===== config.mk =====
export PLATFORM = ihp-sg13g2
export DESIGN_NAME = register_writeback_arbiter
export DESIGN_NICKNAME = d
export VERILOG_FILES = /design/src/rtl/register_writeback_arbiter_pkg.sv /design/src/rtl/register_writeback_arbiter_load_dest_fifo.sv /design/src/rtl/register_writeback_arbiter.sv
export SDC_FILE = /design/constraint.sdc
export NUM_CORES = 1
export LEC_CHECK = 0
export ABC_CLOCK_PERIOD_IN_PS = 1500
export BUFFER_PORTS_ARGS = -buffer_cell sg13g2_buf_2
export CAP_MARGIN = 30
export CORE_MARGIN = 22
export CORE_UTILIZATION = 39
export CTS_BUF_LIST = sg13g2_buf_4
export CTS_CLUSTER_DIAMETER = 60
export DETAILED_ROUTE_END_ITERATION = 10
export HOLD_SLACK_MARGIN = 0.02
export PLACE_DENSITY = 0.65
export SYNTH_ARGS = -nofsm -noshare
export SYNTH_HDL_FRONTEND = slang
export SYNTH_SLANG_ARGS = --single-unit

===== constraint.sdc =====
create_clock -name clk -period 1.5 [get_ports clk]
set_clock_uncertainty 0.2 [all_clocks]
set_input_delay 0.225 -clock clk [delete_from_list [all_inputs] [get_ports clk]]
set_output_delay 0.225 -clock clk [all_outputs]
set_load 0.05 [all_outputs]

===== src/rtl/register_writeback_arbiter_pkg.sv =====
`default_nettype none
// ============================================================================
// Module      : regs_wb_pkg
// Description : Shared types for the register write-back arbiter slice.
//               Register address/data types, default widths and the
//               write-back source tag used for arbitration and debug.
// Revision    : 1.0  initial release
// ============================================================================
package regs_wb_pkg;

    localparam int C_ADDR_W = 5;
    localparam int C_DATA_W = 32;

    typedef logic [C_ADDR_W-1:0] reg_addr_t;
    typedef logic [C_DATA_W-1:0] reg_data_t;

    // Which source owns the write stage in a given cycle.
    typedef enum logic [1:0] {
        WbNone = 2'd0,
        WbExe  = 2'd1,
        WbLoad = 2'd2
    } wb_src_e;

endpackage
`default_nettype wire


===== src/rtl/register_writeback_arbiter_load_dest_fifo.sv =====
`default_nettype none
// ============================================================================
// Module      : load_dest_fifo
// Description : Depth-parameterised FIFO of load destination registers.
//               Exposes the head entry, full/empty and every slot with its
//               valid bit so the owner can search for pending destinations.
// Ports       : clk, rst          clock / synchronous active-high reset
//               push, push_data   allocate an entry (ignored when full)
//               pop               release the head entry (ignored when empty)
//               head              oldest destination
//               full, empty       occupancy flags
//               entries_flat      all slots, slot i at [i*WIDTH +: WIDTH]
//               entries_valid     per-slot occupancy
// Revision    : 1.0  initial release
// ============================================================================
module load_dest_fifo
    import regs_wb_pkg::*;
#(
    parameter int DEPTH = 2,
    parameter int WIDTH = C_ADDR_W
) (
    input  logic                     clk,
    input  logic                     rst,
    input  logic                     push,
    input  logic [WIDTH-1:0]         push_data,
    input  logic                     pop,
    output logic [WIDTH-1:0]         head,
    output logic                     full,
    output logic                     empty,
    output logic [DEPTH*WIDTH-1:0]   entries_flat,
    output logic [DEPTH-1:0]         entries_valid
);

    localparam int C_PTR_W   = (DEPTH > 1) ? $clog2(DEPTH) : 1;
    localparam int C_COUNT_W = $clog2(DEPTH) + 1;

    logic [WIDTH-1:0]     r_mem [DEPTH];
    logic [DEPTH-1:0]     r_valid;
    logic [C_PTR_W-1:0]   r_wr_ptr;
    logic [C_PTR_W-1:0]   r_rd_ptr;
    logic [C_COUNT_W-1:0] r_count;

    logic w_push;
    logic w_pop;

    function automatic logic [C_PTR_W-1:0] next_ptr(input logic [C_PTR_W-1:0] p);
        return (p == C_PTR_W'(DEPTH - 1)) ? '0 : p + 1'b1;
    endfunction

    assign full   = (r_count == C_COUNT_W'(DEPTH));
    assign empty  = (r_count == '0);
    assign w_push = push && !full;
    assign w_pop  = pop && !empty;
    assign head   = r_mem[r_rd_ptr];

    // Storage needs no reset: a slot is only observed while its valid bit is set.
    always_ff @(posedge clk) begin
        if (w_push) begin
            r_mem[r_wr_ptr] <= push_data;
        end
    end

    always_ff @(posedge clk) begin
        if (rst) begin
            r_wr_ptr <= '0;
            r_rd_ptr <= '0;
            r_count  <= '0;
            r_valid  <= '0;
        end else begin
            // Push and pop never target the same slot: push is blocked when
            // full and pop is blocked when empty.
            if (w_push) begin
                r_valid[r_wr_ptr] <= 1'b1;
                r_wr_ptr          <= next_ptr(r_wr_ptr);
            end
            if (w_pop) begin
                r_valid[r_rd_ptr] <= 1'b0;
                r_rd_ptr          <= next_ptr(r_rd_ptr);
            end
            case ({w_push, w_pop})
                2'b10:   r_count <= r_count + 1'b1;
                2'b01:   r_count <= r_count - 1'b1;
                default: r_count <= r_count;
            endcase
        end
    end

    generate
        for (genvar gi = 0; gi < DEPTH; gi++) begin : g_flat
            assign entries_flat[gi*WIDTH +: WIDTH] = r_mem[gi];
            assign entries_valid[gi]               = r_valid[gi];
        end
    endgenerate

endmodule
`default_nettype wire


===== src/rtl/register_writeback_arbiter.sv =====
`default_nettype none
// ============================================================================
// Module      : register_writeback_arbiter
// Description : Sole owner of the register file write port. Arbitrates
//               between single-cycle execute results and in-order load
//               returns, tracks outstanding load destinations and raises a
//               hazard for decode when a source register is unresolved.
// Ports       : clk, rst                  clock / sync active-high reset
//               exe_valid/ready/rd/data   execute result offer
//               ld_issue_valid/ready/rd   load destination allocation
//               ld_ret_valid/data         load data return (never stalled)
//               rs1, rs2, hazard          decode hazard query
//               rd, rd_write_enable,
//               rd_data_in                registered register-file write port
//               ld_ret_error              sticky: return with empty queue
// Revision    : 1.0  initial release
// ============================================================================
module register_writeback_arbiter
    import regs_wb_pkg::*;
#(
    parameter int ADDRESS_BIT_WIDTH = C_ADDR_W,
    parameter int DATA_BIT_WIDTH    = C_DATA_W,
    parameter int LOAD_QUEUE_DEPTH  = 2
) (
    input  logic                         clk,
    input  logic                         rst,
    input  logic                         exe_valid,
    output logic                         exe_ready,
    input  logic [ADDRESS_BIT_WIDTH-1:0] exe_rd,
    input  logic [DATA_BIT_WIDTH-1:0]    exe_data,
    input  logic                         ld_issue_valid,
    output logic                         ld_issue_ready,
    input  logic [ADDRESS_BIT_WIDTH-1:0] ld_issue_rd,
    input  logic                         ld_ret_valid,
    input  logic [DATA_BIT_WIDTH-1:0]    ld_ret_data,
    input  logic [ADDRESS_BIT_WIDTH-1:0] rs1,
    input  logic [ADDRESS_BIT_WIDTH-1:0] rs2,
    output logic                         hazard,
    output logic [ADDRESS_BIT_WIDTH-1:0] rd,
    output logic                         rd_write_enable,
    output logic [DATA_BIT_WIDTH-1:0]    rd_data_in,
    output logic                         ld_ret_error
);

    localparam int AW = ADDRESS_BIT_WIDTH;

    logic [AW-1:0]                  w_head;
    logic                           w_full;
    logic                           w_empty;
    logic [LOAD_QUEUE_DEPTH*AW-1:0] w_entries_flat;
    logic [LOAD_QUEUE_DEPTH-1:0]    w_entries_valid;

    logic    w_push;
    logic    w_pop;
    logic    w_ret_orphan;
    logic    w_exe_match;
    logic    w_rs1_match;
    logic    w_rs2_match;
    logic    w_exe_pending;
    logic    w_rs1_pending;
    logic    w_rs2_pending;
    logic    w_rs1_hazard;
    logic    w_rs2_hazard;
    wb_src_e w_src;

    logic [AW-1:0]             r_rd;
    logic                      r_we;
    logic [DATA_BIT_WIDTH-1:0] r_data;
    logic                      r_err;

    // A return with nothing outstanding has no destination: flag it, write nothing.
    assign w_pop        = ld_ret_valid && !w_empty;
    assign w_ret_orphan = ld_ret_valid && w_empty;

    // Full blocks issue even if a pop frees a slot this cycle, keeping the
    // ready path independent of the return.
    assign ld_issue_ready = !w_full;
    assign w_push         = ld_issue_valid && ld_issue_ready;

    load_dest_fifo #(
        .DEPTH (LOAD_QUEUE_DEPTH),
        .WIDTH (AW)
    ) u_load_dest_fifo (
        .clk           (clk),
        .rst           (rst),
        .push          (w_push),
        .push_data     (ld_issue_rd),
        .pop           (w_pop),
        .head          (w_head),
        .full          (w_full),
        .empty         (w_empty),
        .entries_flat  (w_entries_flat),
        .entries_valid (w_entries_valid)
    );

    // Search every occupied slot; duplicates keep a register pending until
    // the last matching entry pops.
    always_comb begin
        w_exe_match = 1'b0;
        w_rs1_match = 1'b0;
        w_rs2_match = 1'b0;
        for (int i = 0; i < LOAD_QUEUE_DEPTH; i++) begin
            if (w_entries_valid[i]) begin
                if (w_entries_flat[i*AW +: AW] == exe_rd) w_exe_match = 1'b1;
                if (w_entries_flat[i*AW +: AW] == rs1)    w_rs1_match = 1'b1;
                if (w_entries_flat[i*AW +: AW] == rs2)    w_rs2_match = 1'b1;
            end
        end
    end

    assign w_exe_pending = w_exe_match && (exe_rd != '0);
    assign w_rs1_pending = w_rs1_match && (rs1 != '0);
    assign w_rs2_pending = w_rs2_match && (rs2 != '0);

    // Holding execute off a pending destination keeps its write behind the
    // older load (no WAW reorder).
    assign exe_ready = !ld_ret_valid && !w_exe_pending;

    // The write-stage term covers the cycle before the register file commits.
    assign w_rs1_hazard = (rs1 != '0) && (w_rs1_pending || (r_we && (r_rd == rs1)));
    assign w_rs2_hazard = (rs2 != '0) && (w_rs2_pending || (r_we && (r_rd == rs2)));
    assign hazard       = w_rs1_hazard || w_rs2_hazard;

    always_comb begin
        w_src = WbNone;
        if (w_pop) begin
            w_src = WbLoad;
        end else if (exe_valid && exe_ready) begin
            w_src = WbExe;
        end
    end

    always_ff @(posedge clk) begin
        if (rst) begin
            r_rd   <= '0;
            r_we   <= 1'b0;
            r_data <= '0;
            r_err  <= 1'b0;
        end else begin
            case (w_src)
                WbLoad: begin
                    r_rd   <= w_head;
                    r_data <= ld_ret_data;
                    r_we   <= (w_head != '0);
                end
                WbExe: begin
                    r_rd   <= exe_rd;
                    r_data <= exe_data;
                    r_we   <= (exe_rd != '0);
                end
                default: begin
                    r_we   <= 1'b0;
                end
            endcase
            if (w_ret_orphan) begin
                r_err <= 1'b1;
            end
        end
    end

    assign rd              = r_rd;
    assign rd_write_enable = r_we;
    assign rd_data_in      = r_data;
    assign ld_ret_error    = r_err;

endmodule
`default_nettype wire


Word level (Yosys, flattened, before mapping)
Memory sizes are Yosys's and may differ from the RTL's. A register that Yosys moved wholly into a read port is not among the register bits. Index checks and enable logic that the tools add are counted.

Register bits: 45. Bits in writable memories: 10. Input bits: 89. Output and inout bits: 42. Logic and storage cells: 94. Memories kept: 1.

Memories: u_load_dest_fifo.r_mem (depth 2, width 5, rd ports 3, clocked after memory_dff 1, wr ports 1, line register_writeback_arbiter_load_dest_fifo.sv:37) `logic [WIDTH-1:0] r_mem [DEPTH];`.

Add/subtract/negate cells: 4. $lt $le $gt $ge: 4. Equal/unequal tests: 13. Multiplexer cells: 31. Bitwise operators: 3. Reduce and logical (&&, ||, !) cells: 30.

Operators by type and width (number): case mux 32 bit (2 select lines) (1); equality test 5 bit (8); 2-to-1 mux 1 bit (21); nonzero test 5 bit (4); logical AND 1 bit (16); case mux 5 bit (2 select lines) (1); 2-to-1 mux 2 bit (4); equality test 2 bit, second input constant (3); equality test 2 x 1 -> 1 bit, second input constant (2); logical NOT 1 bit (4); < comparator 1 x 2 -> 1 bit, second input constant (2); case mux 2 bit (2 select lines) (1); nonzero test 2 bit (2); logical OR 1 bit (3); adder 1 bit, second input constant (2); adder 2 x 1 -> 2 bit, second input constant (1); bitwise AND 2 bit (1); demux 1 bit (select 1 bit) (2); >= comparator 1 bit, second input constant (2); logical NOT 2 bit (1); NOT 2 bit (1); bitwise OR 2 bit (1); case mux 1 bit (2 select lines) (1); subtractor 2 x 1 -> 2 bit, second input constant (1).

Longest topological paths before layout
Gate-level depths: netlist of the first run. An unclocked memory read counts as a cell.

Depth in word-level cells: 14. Mapped depth: 8. Mapped depth without buffers: 5.

Modules after synthesis
Synthesis of the first run repeated with hierarchy kept, for this count alone.

Cells, all modules: 393. Area, all modules: 6589.8 sq um.

Modules (own cells, without submodules): register_writeback_arbiter (times used 1, cells each 329, area an instance 5171.0 sq um, sequential area each 1910.6 sq um); load_dest_fifo (times used 1, cells each 64, area an instance 1418.9 sq um, sequential area each 832.8 sq um).

Worst setup path after synthesis of the first run
Ideal clock, no wire load.

Path kind: register to output. Start: memory u_load_dest_fifo.r_mem[1][1] (netlist bit). End: output exe_ready. Arrival: 1065 ps. Required time: 1075 ps. Path slack: 10 ps. Cell stages (with the launch flop): 6. Path buffers: 1. Cells stage by stage: dfrbpq_1 -> buf_16 -> xor2_1 -> nor4_2 -> and4_1 -> nor3_1.

RTL lines: start, declared (line register_writeback_arbiter_load_dest_fifo.sv:37); end, declared (line register_writeback_arbiter.sv:28) `output logic exe_ready,`.

==> reports/metrics.cfg, run 1 <==
[detailed_routing]
firstDrtPassIters=4
drt-total-wl_um=16800
routedWlPerCell_um=24.8
ant_nets=0
route.vias.total=3530
drtIter0Drc=121
drc=0
viasPerCell=5.19

[placed_design]
place_congestion=0.552
placed_cell_area_um2=8420
post-dp-hpwl_um=13700
port_buffers=130

[sta]
hold_viol_final=0
drv_fanout=0
fin_crit_sh=1.10
max_slew.worst_pin.slew_ns=0.347
fin_hold_ws_ns=0.0442
slew_viol_final=0
setup_viol=40
period_needed_ns=1.65
fin_ws_ns=-0.155
max_freq_mhz=604
fin_tns_setup_ns=-2.89
rsz0062_at_grt=true
maxSlewHeadroom=0.862

[yosys]
yosysWarnings=1
synth_top_area_frac=0.398
synthDistinctLibCells=29
syn_inst=410
postSynthAreaPerCell_um2=16.8
ys.flop_type=dfrbpq_1
synth.area.top_cells=dfrbpq_1 (40%), mux2_1 (10%), nand2_1 (7.7%), xor2_1 (7.2%), a21oi_1 (6.2%)
seq_area_frac_synth=0.398
post-synth-top-area-cell=dfrbpq_1
ys_seq_elements=56
synth.cell_area_um2=6900

[layout]
fill_cells=1000
area.growth.synth_to_final_pct=34.2
final_cell_mix=buf_2 (138), buf_1 (74), nand2_1 (73)
final_common_cell=buf_2
drive_above_1_share=0.279
nets=771
fin_area_um2=9260
num_antenna_cells=0

[clock_network]
clockBufferDepth=2
root_buffer=buf_4
h-tree-depth=3
path_clk_slew_ns=0.05
cts_made_buffers=9
worstSkewPairLatency_ns=0.24
cts_tree=built
clkSinkCount=56

[global_route]
busiest_layer=Metal2
antenna_found_initial=0
grtUsagemetal2=0.197
grt_pass1_vias=3647
grt_use_metal3=0.101
grt.total_usage=0.0720
grt_max_degree=9
overflow=0
grt_pass1_wl_um=25000
grtUsagemetal4=0.00248

[setup_path]
cp-end-kind=primary output
crit_fanout=4
crit_path_start_kind=register
arrival_ns=1.23
required_ns=1.07
critPathKind=reg2out

[floorplanning]
core_area_um2=17500
rows=35
taps=0
ios=131
dieArea_um2=31300
die_y_um=177
start_util=0.394
die_x_um=177

[power]
power.leakage_nw=576
power_mw=3.95
ir_worst_vdd_uv=5680
power_per_cell_area_nw_per_um2=427

[status]
violations=setup timing
status=complete, but fails checks

[hold_path]
hold_class=in2reg

[job]
drv_cap=0

[kinds of logic (layout without fill, tap and decap cells)]
logic type,count (synthesis),count (layout),share of synthesized area
AOI/OAI and AO/OA,55,55,0.0749
xor gates and xnor gates,42,42,0.0884
buffers and inverters,41,256,0.103
DFF,56,56,0.398
muxes,47,47,0.126
other,1,56,0.00105
and+or+nand+nor,168,168,0.210
[critical path, stage by stage (launching register included)]
cell	delay, ns
dfrbpq_2	0.21
xor2_1	0.11
nor4_2	0.17
buf_1	0.11
and4_2	0.18
buf_2	0.08
nor3_2	0.04
buf_8	0.10
[timing repair]
| item | 4_1_cts | 5_1_grt |
|---|---|---|
| resized for setup | 21 | 11 |
| setup buffers | 29 | 9 |
| hold endpoints to repair | 10 | 8 |
| setup endpoints to repair | 31 | 40 |
| hold buffers | 5 | 8 |
| pin swaps | 11 | 6 |
[registers in the layout, indices dropped and copies added, names as in the netlist, named ones only]
register                        count
rd_write_enable                     1
u_load_dest_fifo.r_rd_ptr           1
ld_ret_error                        1
u_load_dest_fifo.r_wr_ptr           1
u_load_dest_fifo.r_count            2
u_load_dest_fifo.r_mem             10
rd_data_in                         32
rd                                  5
u_load_dest_fifo.entries_valid      2
[through the flow]
step,worst slack [ns],util,cells
4_1_cts,-0.134,0.513,666
3_3_place_gp,-0.101,0.480,623
6_report,-0.155,0.528,680
3_5_place_dp,-0.109,0.480,623
5_1_grt,-0.248,0.528,680
2_1_floorplan,0.00990,-,465
[power breakdown]
part / switching (mW) / internal (mW)
logic: 0.547 / 0.535
registers: 0.106 / 2.23
clock network: 0.314 / 0.222
[cells in the mapped netlist (4+ instances only)]
master	instances
nor4_1	9
xor2_1	34
mux2_1	39
dfrbpq_1	56
nor2_1	15
nand2b_1	8
inv_1	5
nor2b_1	39
buf_2	5
xnor2_1	8
nor3_1	5
a21oi_1	47
mux2_2	8
buf_1	10
nand2_1	73
nand3_1	9
buf_16	4
buf_8	15
nor4_2	4
[routing by layer]
layer	share of wire	wire, um	vias up
Metal5	0	0	-
Metal4	0.037	620	0
Metal3	0.39	6590	89
Metal2	0.57	9630	1545
Metal1	-	-	1896
[final timing paths]
path	start	to	slack [ns]	depth (start not counted)
worst max-delay path	u_load_dest_fifo.r_mem[0][1]$_DFFE_PP_	exe_ready	-0.15	7
worst max register to register	u_load_dest_fifo.r_mem[1][1]$_DFFE_PP_	rd_write_enable$_SDFF_PP0_	-0.14	14
worst min-delay path	exe_data[11]	rd_data_in[11]$_SDFFE_PP0P_	0.04	3
worst min register to register	ld_ret_error$_SDFFE_PP0P_	ld_ret_error$_SDFFE_PP0P_	0.09	2
[area by class of cell]
class / count / area [um^2] / area share
Sequential cell: 56 / 2760 / 0.298
Inverter: 5 / 27.2 / 0.00294
Tie cell: 56 / 406 / 0.0439
Timing Repair Buffer: 242 / 2450 / 0.265
Clock buffer: 9 / 131 / 0.0141
Multi-Input combinational cell: 312 / 3480 / 0.376
Note: power is estimated with default switching activity, not from simulation.
==> inputs of run 2 (changes only) <==
--- a/config.mk
+++ b/config.mk
@@ -5,7 +5,7 @@
 export SDC_FILE = /design/constraint.sdc
 export NUM_CORES = 1
 export LEC_CHECK = 0
-export ABC_CLOCK_PERIOD_IN_PS = 1500
+export ABC_CLOCK_PERIOD_IN_PS = 1700
 export BUFFER_PORTS_ARGS = -buffer_cell sg13g2_buf_2
 export CAP_MARGIN = 30
 export CORE_MARGIN = 22
@@ -14,7 +14,6 @@
 export CTS_CLUSTER_DIAMETER = 60
 export DETAILED_ROUTE_END_ITERATION = 10
 export HOLD_SLACK_MARGIN = 0.02
-export PLACE_DENSITY = 0.65
 export SYNTH_ARGS = -nofsm -noshare
 export SYNTH_HDL_FRONTEND = slang
 export SYNTH_SLANG_ARGS = --single-unit
==> constraint.sdc (replaced) <==
create_clock -name clk -period 1.7 [get_ports clk]
set_clock_uncertainty 0.2 [all_clocks]
set_input_delay 0.255 -clock clk [delete_from_list [all_inputs] [get_ports clk]]
set_output_delay 0.255 -clock clk [all_outputs]
set_load 0.05 [all_outputs]
==> run 2 against run 1 <==
The flow now finishes without violations. Via count down 4.2%. Combinational power is 21% lower. Critical path depth unchanged. Register-to-register slack better by 0.23 ns. Utilization decreased by 3.3 points. Critical path type unchanged. Critical endpoint is now hazard.
==> reports/metrics.cfg, run 2 (same netlist as run 1, synthesis figures left out) <==
[status]
status=completed

[layout]
drive_above_1_share=0.285  ; +0.00608
fin_util=0.495  ; -0.0333
area.growth.synth_to_final_pct=25.7
largest_register_ffs=32  ; unchanged
multi_input_area_um2=3490  ; +0.31%
final_cell_mix=buf_2 (132), nand2_1 (73), tiehi (56)
final_common_cell=buf_2
num_antenna_cells=0  ; unchanged
seqCellArea_um2=2770  ; +0.20%
nets=725  ; -6.0%
fill_cells=1051  ; +5.1%

[setup_path]
cpPeakStageDelay_ns=0.21  ; about the same
r2r_setup_slack_ns=0.09  ; +0.23 ns
cp-end-kind=primary output
crit_path_start_kind=register
rr_startpoint=u_load_dest_fifo.r_mem[0][1]$_DFFE_PP_
path_cells=buf_8, xor2_1, nor4_1, nand3_1, nand3_1, a21o_1, buf_8
crit_fanout=5  ; +1
slowest_stage=dfrbpq_2
r2r_cells=8  ; -6
arrival_ns=1.18  ; -0.05 ns
required_ns=1.24  ; +0.17 ns
critPathKind=reg2out
worstSetupStartpoint=u_load_dest_fifo.r_mem[0][2]$_DFFE_PP_

[sta]
fin_ws_ns=0.0697  ; +0.224 ns
maxSlewHeadroom=0.864  ; +0.00265
setup_viol=0  ; -100%
hold_viol_final=0  ; unchanged
max_freq_mhz=613
max_slew.worst_pin.slew_ns=0.340  ; -0.00666 ns
period_needed_ns=1.63
rsz0062_at_grt=true
slew_viol_final=0  ; unchanged
fin_crit_sh=0.959
fin_hold_ws_ns=0.0769  ; +0.0327 ns
drv_fanout=0  ; unchanged

[power]
p_int_mw=2.57  ; -14%
p_clk_frac=0.140  ; +0.004
power_frac_seq=0.609  ; +0.019
power_mw=3.40  ; -14%
power_per_cell_area_nw_per_um2=392  ; -8.3%
ir_worst_vdd_uv=9970  ; +76%
power.leakage_nw=597  ; +3.6%
p_switching_uw=823  ; -15%
p_sw_frac=0.242  ; -0.00261
comb_power_share=0.251  ; -0.023

[global_route]
grt_pass1_vias=3470  ; -4.9%
grt_pass1_wl_um=23900  ; -4.5%
grt.total_usage=0.0684  ; -0.00355
overflow=0  ; unchanged
grt_max_degree=9  ; unchanged
antenna_found_initial=0  ; unchanged

[detailed_routing]
metal4WireLength_um=559  ; -9.8%
viasPerCell=5.33  ; +2.7%
metal2_length_um=8800  ; -8.7%
drtIter0Drc=134  ; +11%
firstDrtPassIters=4  ; unchanged
route.vias.total=3381  ; -4.2%
wl_metal3_um=6830  ; +3.5%
drt-total-wl_um=16200  ; -3.9%
drc=0  ; unchanged
dr.max_layer_used=Metal4
ant_nets=0  ; unchanged
routedWlPerCell_um=25.5  ; +3.0%

[floorplanning]
die_y_um=177  ; unchanged
start_util=0.394  ; unchanged
core_area_um2=17500  ; unchanged
dieArea_um2=31300  ; unchanged
rows=35  ; unchanged
taps=0  ; unchanged
die_x_um=177  ; unchanged
ios=131  ; unchanged

[clock_network]
worstSkewPairLatency_ns=0.23  ; about the same
path_clk_slew_ns=0.05  ; about the same
clkSinkCount=56  ; unchanged
cts_tree=built
h-tree-depth=3  ; unchanged
root_buffer=buf_4
cts_made_buffers=9  ; unchanged
clockBufferDepth=2  ; unchanged

[placed_design]
post-dp-hpwl_um=13300  ; -2.4%
place_congestion=0.549  ; -0.67%
port_buffers=130  ; unchanged
post-place-ws_ns=-0.261  ; -0.152 ns

[hold_path]
hold_class=in2reg
min_from=exe_data[8]
whs_path_depth=3  ; unchanged

[job]
drv_cap=0  ; unchanged

run 2: cell types whose count changed in the layout (fill, tap and decap cells not counted), sizes merged:
cell	before	now
buf	238	200
dlygate4sd3	13	5
run 2: final cells by class:
class,count,area share
multi-input cells,312,0.403
tie cells,56,0.0469
repair buffers,196,0.214
clock buffers,9,0.0151
flip-flops and latches,56,0.319
inverters,5,0.00314
run 2: worst paths after layout:
check	endpoint
setup / recovery	hazard
hold / removal	rd_data_in[8]$_SDFFE_PP0P_
setup reg to reg	rd_data_in[10]$_SDFFE_PP0P_
hold reg to reg	ld_ret_error$_SDFFE_PP0P_
run 2: per-layer routing:
layer   GRT usage  vias up
Metal5          0        -
Metal3      0.101       97
Metal2      0.182     1483
Metal1          -     1801
Metal4          0        0
run 2: critical path, delay by kind of cell (launching register included):
kind                   cells  cell delay (ns)
AO/OA/AOI/OAI              1             0.13
XOR/XNOR                   1             0.10
buffers and inverters      2             0.19
flip-flops                 1             0.21
AND/OR/NAND/NOR            3             0.31
run 2: repair_timing:
| item | CTS | global route |
|---|---|---|
| endpoints found under the hold margin | 7 | 2 |
| pin swaps | 1 | 12 |
| cloned | 0 | 0 |
| endpoints found under the setup margin | 10 | 10 |
| hold buffers | 4 | 1 |
| resized for setup | 15 | 12 |
| setup buffers | 0 | 14 |
run 2: stage by stage:
stage,setup TNS [ns],instance area [um^2],instances
after global placement,0,8230,606
final,0,8670,634
after CTS,0,8480,619
after detailed placement,-2.02,8240,607
after floorplan,0,7300,465
after global routing,-0.0159,8670,634
run 2: power by group through the flow:
stage          clock network, mW  registers, mW  logic [mW]
2_1_floorplan                  0           2.14       0.577
3_3_place_gp                   0           2.09       0.752
3_5_place_dp                   0           2.09       0.773
4_1_cts                    0.502           2.08       0.785
5_1_grt                    0.548           2.08       0.924
6_report                   0.475           2.07       0.853
==> inputs of run 3 (changes only) <==
--- a/config.mk
+++ b/config.mk
@@ -5,15 +5,19 @@
 export SDC_FILE = /design/constraint.sdc
 export NUM_CORES = 1
 export LEC_CHECK = 0
+export ABC_AREA = 1
 export ABC_CLOCK_PERIOD_IN_PS = 1700
 export BUFFER_PORTS_ARGS = -buffer_cell sg13g2_buf_2
 export CAP_MARGIN = 30
+export CELL_PAD_IN_SITES_DETAIL_PLACEMENT = 1
+export CELL_PAD_IN_SITES_GLOBAL_PLACEMENT = 2
 export CORE_MARGIN = 22
-export CORE_UTILIZATION = 39
+export CORE_UTILIZATION = 32
 export CTS_BUF_LIST = sg13g2_buf_4
 export CTS_CLUSTER_DIAMETER = 60
 export DETAILED_ROUTE_END_ITERATION = 10
 export HOLD_SLACK_MARGIN = 0.02
+export PLACE_DENSITY_LB_ADDON = 0.1
 export SYNTH_ARGS = -nofsm -noshare
 export SYNTH_HDL_FRONTEND = slang
 export SYNTH_SLANG_ARGS = --single-unit
==> run 3 against run 2 <==
Die area increased by 19%. Routed wire length is 24% higher. Sequential power increased by 16%. Synthesized area increased by 2.6%. Synthesized cell count grew 30%.
==> reports/metrics.cfg, run 3 <==
[detailed_routing]
metal4WireLength_um=388  ; -31%
metal2_length_um=10600  ; +20%
wl_metal3_um=9070  ; +33%
route.vias.total=4073  ; +20%
ant_nets=0  ; unchanged
firstDrtPassIters=4  ; unchanged
drtIter0Drc=156  ; +16%
routedWlPerCell_um=26.0  ; +2.0%
viasPerCell=5.29  ; -0.81%
drc=0  ; unchanged
drt-total-wl_um=20000  ; +24%

[layout]
num_antenna_cells=0  ; unchanged
fin_util=0.414  ; -0.0803
multi_input_area_um2=3390  ; -3.0%
nets=861  ; +19%
largest_register_ffs=32  ; unchanged
seqCellArea_um2=2760  ; -0.13%
final_cell_mix=nand2_1 (143), buf_2 (141), inv_1 (57), buf_1 (57), tiehi (56)
drive_above_1_share=0.240  ; -0.0452
area.growth.synth_to_final_pct=28.0
final_common_cell=nand2_1
fill_cells=1675  ; +59%

[yosys]
syn_inst=533  ; +30%
ys.flop_type=dfrbpq_1
postSynthAreaPerCell_um2=13.3  ; -21%
post-synth-top-area-cell=dfrbpq_1
synth.cell_area_um2=7080  ; +2.6%
synth.area.top_cells=dfrbpq_1 (39%), nand2_1 (15%), a21oi_1 (6.9%), nand4_1 (6.5%), nand3_1 (6.4%)
ys_seq_elements=56  ; unchanged
synth_top_area_frac=0.387  ; -0.0101
synthDistinctLibCells=24  ; -17%
synth_common_cells=nand2_1 (144), inv_1 (59), dfrbpq_1 (56), a21oi_1 (54), nand3_1 (50)
seq_area_frac_synth=0.387  ; -0.0101
synth.most_common_cell=nand2_1
yosysWarnings=1  ; unchanged

[hold_path]
holdPathEnd=ld_ret_error$_SDFFE_PP0P_
whs_path_depth=3  ; unchanged
min_from=ld_ret_valid
hold_class=in2reg

[sta]
setup_viol=0  ; unchanged
max_freq_mhz=606  ; -1.1%
slew_viol_final=0  ; unchanged
maxSlewHeadroom=0.886  ; +0.0215
period_needed_ns=1.65  ; +0.0188 ns
drv_fanout=0  ; unchanged
rsz0062_at_grt=true
max_slew.worst_pin.slew_ns=0.286  ; -0.0540 ns
fin_crit_sh=0.970  ; +0.0111
fin_hold_ws_ns=0.0532  ; -0.0237 ns
hold_viol_final=0  ; unchanged

[clock_network]
h-tree-depth=3  ; unchanged
path_clk_slew_ns=0.05  ; about the same
cts_tree=built
clockBufferDepth=2  ; unchanged
root_buffer=buf_4
clkSinkCount=56  ; unchanged
worstSkewPairLatency_ns=0.24  ; about the same
cts_made_buffers=9  ; unchanged

[power]
power.leakage_nw=764  ; +28%
ir_worst_vdd_uv=24300  ; +140%
power_per_cell_area_nw_per_um2=514  ; +31%

[placed_design]
post-dp-hpwl_um=16900  ; +27%
place_congestion=0.535  ; -2.5%
port_buffers=130  ; unchanged

[floorplanning]
start_util=0.324  ; -0.0699
ios=131  ; unchanged
taps=0  ; unchanged
rows=39  ; +11%
dieArea_um2=37100  ; +19%
die_y_um=193  ; +8.9%
core_area_um2=21900  ; +25%
die_x_um=193  ; +8.9%

[setup_path]
r2r_setup_slack_ns=0.12  ; +0.03 ns
required_ns=1.24  ; about the same
rr_startpoint=u_load_dest_fifo.r_mem[0][2]$_DFFE_PP_
cp-end-kind=primary output
crit_path_start_kind=register
r2r_cells=12  ; +4
critPathKind=reg2out
crit_fanout=4  ; -1
r2r_end=rd_data_in[14]$_SDFFE_PP0P_
arrival_ns=1.19  ; about the same

[job]
drv_cap=0  ; unchanged

[global_route]
grt_pass1_wl_um=30300  ; +26%
grt_max_degree=9  ; unchanged
grt.total_usage=0.0721  ; +0.00367
grt_pass1_vias=4521  ; +30%
antenna_found_initial=0  ; unchanged
overflow=0  ; unchanged

[status]
status=completed

-- run 3: changes by cell type after synthesis, sizes merged, moves of 8 or more --
cell,before,now
nand2,73,145
inv,5,64
mux2,47,4
nand3,9,50
nand4,1,42
nor2b,39,3
xor2,34,13
nor4,13,3
nand2b,8,0
nor2,15,23
-- run 3: critical path: stages, from the launching register on --
cell and delay [ns]:
dfrbpq_1 0.23, buf_1 0.12, xor2_1 0.11, a221oi_1 0.11
nand4_1 0.12, nand3_1 0.06, nand2_1 0.06, nand2_2 0.05
buf_8 0.09
-- run 3: cells by family after synthesis --
group	Yosys count	share of synthesized area
mux	4	0.0103
flops	56	0.387
xor+xnor	25	0.0513
other cells	1	0.00103
simple gates	272	0.318
buf+inv	106	0.140
compound gates	69	0.0925
-- run 3: where the power goes --
part	internal [mW]	total [mW]	switching (mW)
clock network	0.196	0.482	0.286
registers	2.21	2.40	0.189
logic	0.692	1.78	1.09
-- run 3: layout make-up --
type,count,area share
repair buffers,215,0.222
flip-flops and latches,56,0.305
inverters,64,0.0402
clock buffers,9,0.0144
multi-input cells,370,0.374
tie cells,56,0.0448
-- run 3: metal layers --
metal,part of all wire,vias to the layer above,track usage
Metal5,0.000050,-,0
Metal4,0.019,2,0.000977
Metal3,0.45,60,0.118
Metal2,0.53,1797,0.176
Metal1,-,2214,-
-- run 3: worst max-delay path by stage --
stage	startpoint	to	slack [ns]
after floorplan	exe_rd[0]	rd_write_enable$_SDFF_PP0_	0.28
after global placement	exe_rd[0]	rd_data_in[18]$_SDFFE_PP0P_	0.04
after detailed placement	exe_rd[0]	rd_data_in[16]$_SDFFE_PP0P_	0.002
after CTS	u_load_dest_fifo.r_mem[1][1]$_DFFE_PP_	hazard	0.000002
after global routing	u_load_dest_fifo.entries_valid[0]$_SDFF_PP0_	hazard	-0.05
final	u_load_dest_fifo.r_mem[1][4]$_DFFE_PP_	hazard	0.05
-- run 3: timing repair --
action,4_1_cts,5_1_grt
gates resized for setup,12,18
setup buffers,3,4
pin swaps,1,7
endpoints found under the setup margin,2,21
hold buffers,6,0
hold endpoints to repair,11,0
-- run 3: per-stage QoR --
stage	TNS, ns	power, mW	setup slack [ns]	instances	cell area (um^2)
after floorplan	0	3.59	0.281	588	7480
after global placement	0	4.08	0.0426	748	8650
after detailed placement	0	4.11	0.00189	748	8650
after CTS	0	4.65	0.00000200	766	8950
after global routing	-0.0471	4.95	-0.0453	770	9060
final	0	4.66	0.0509	770	9060
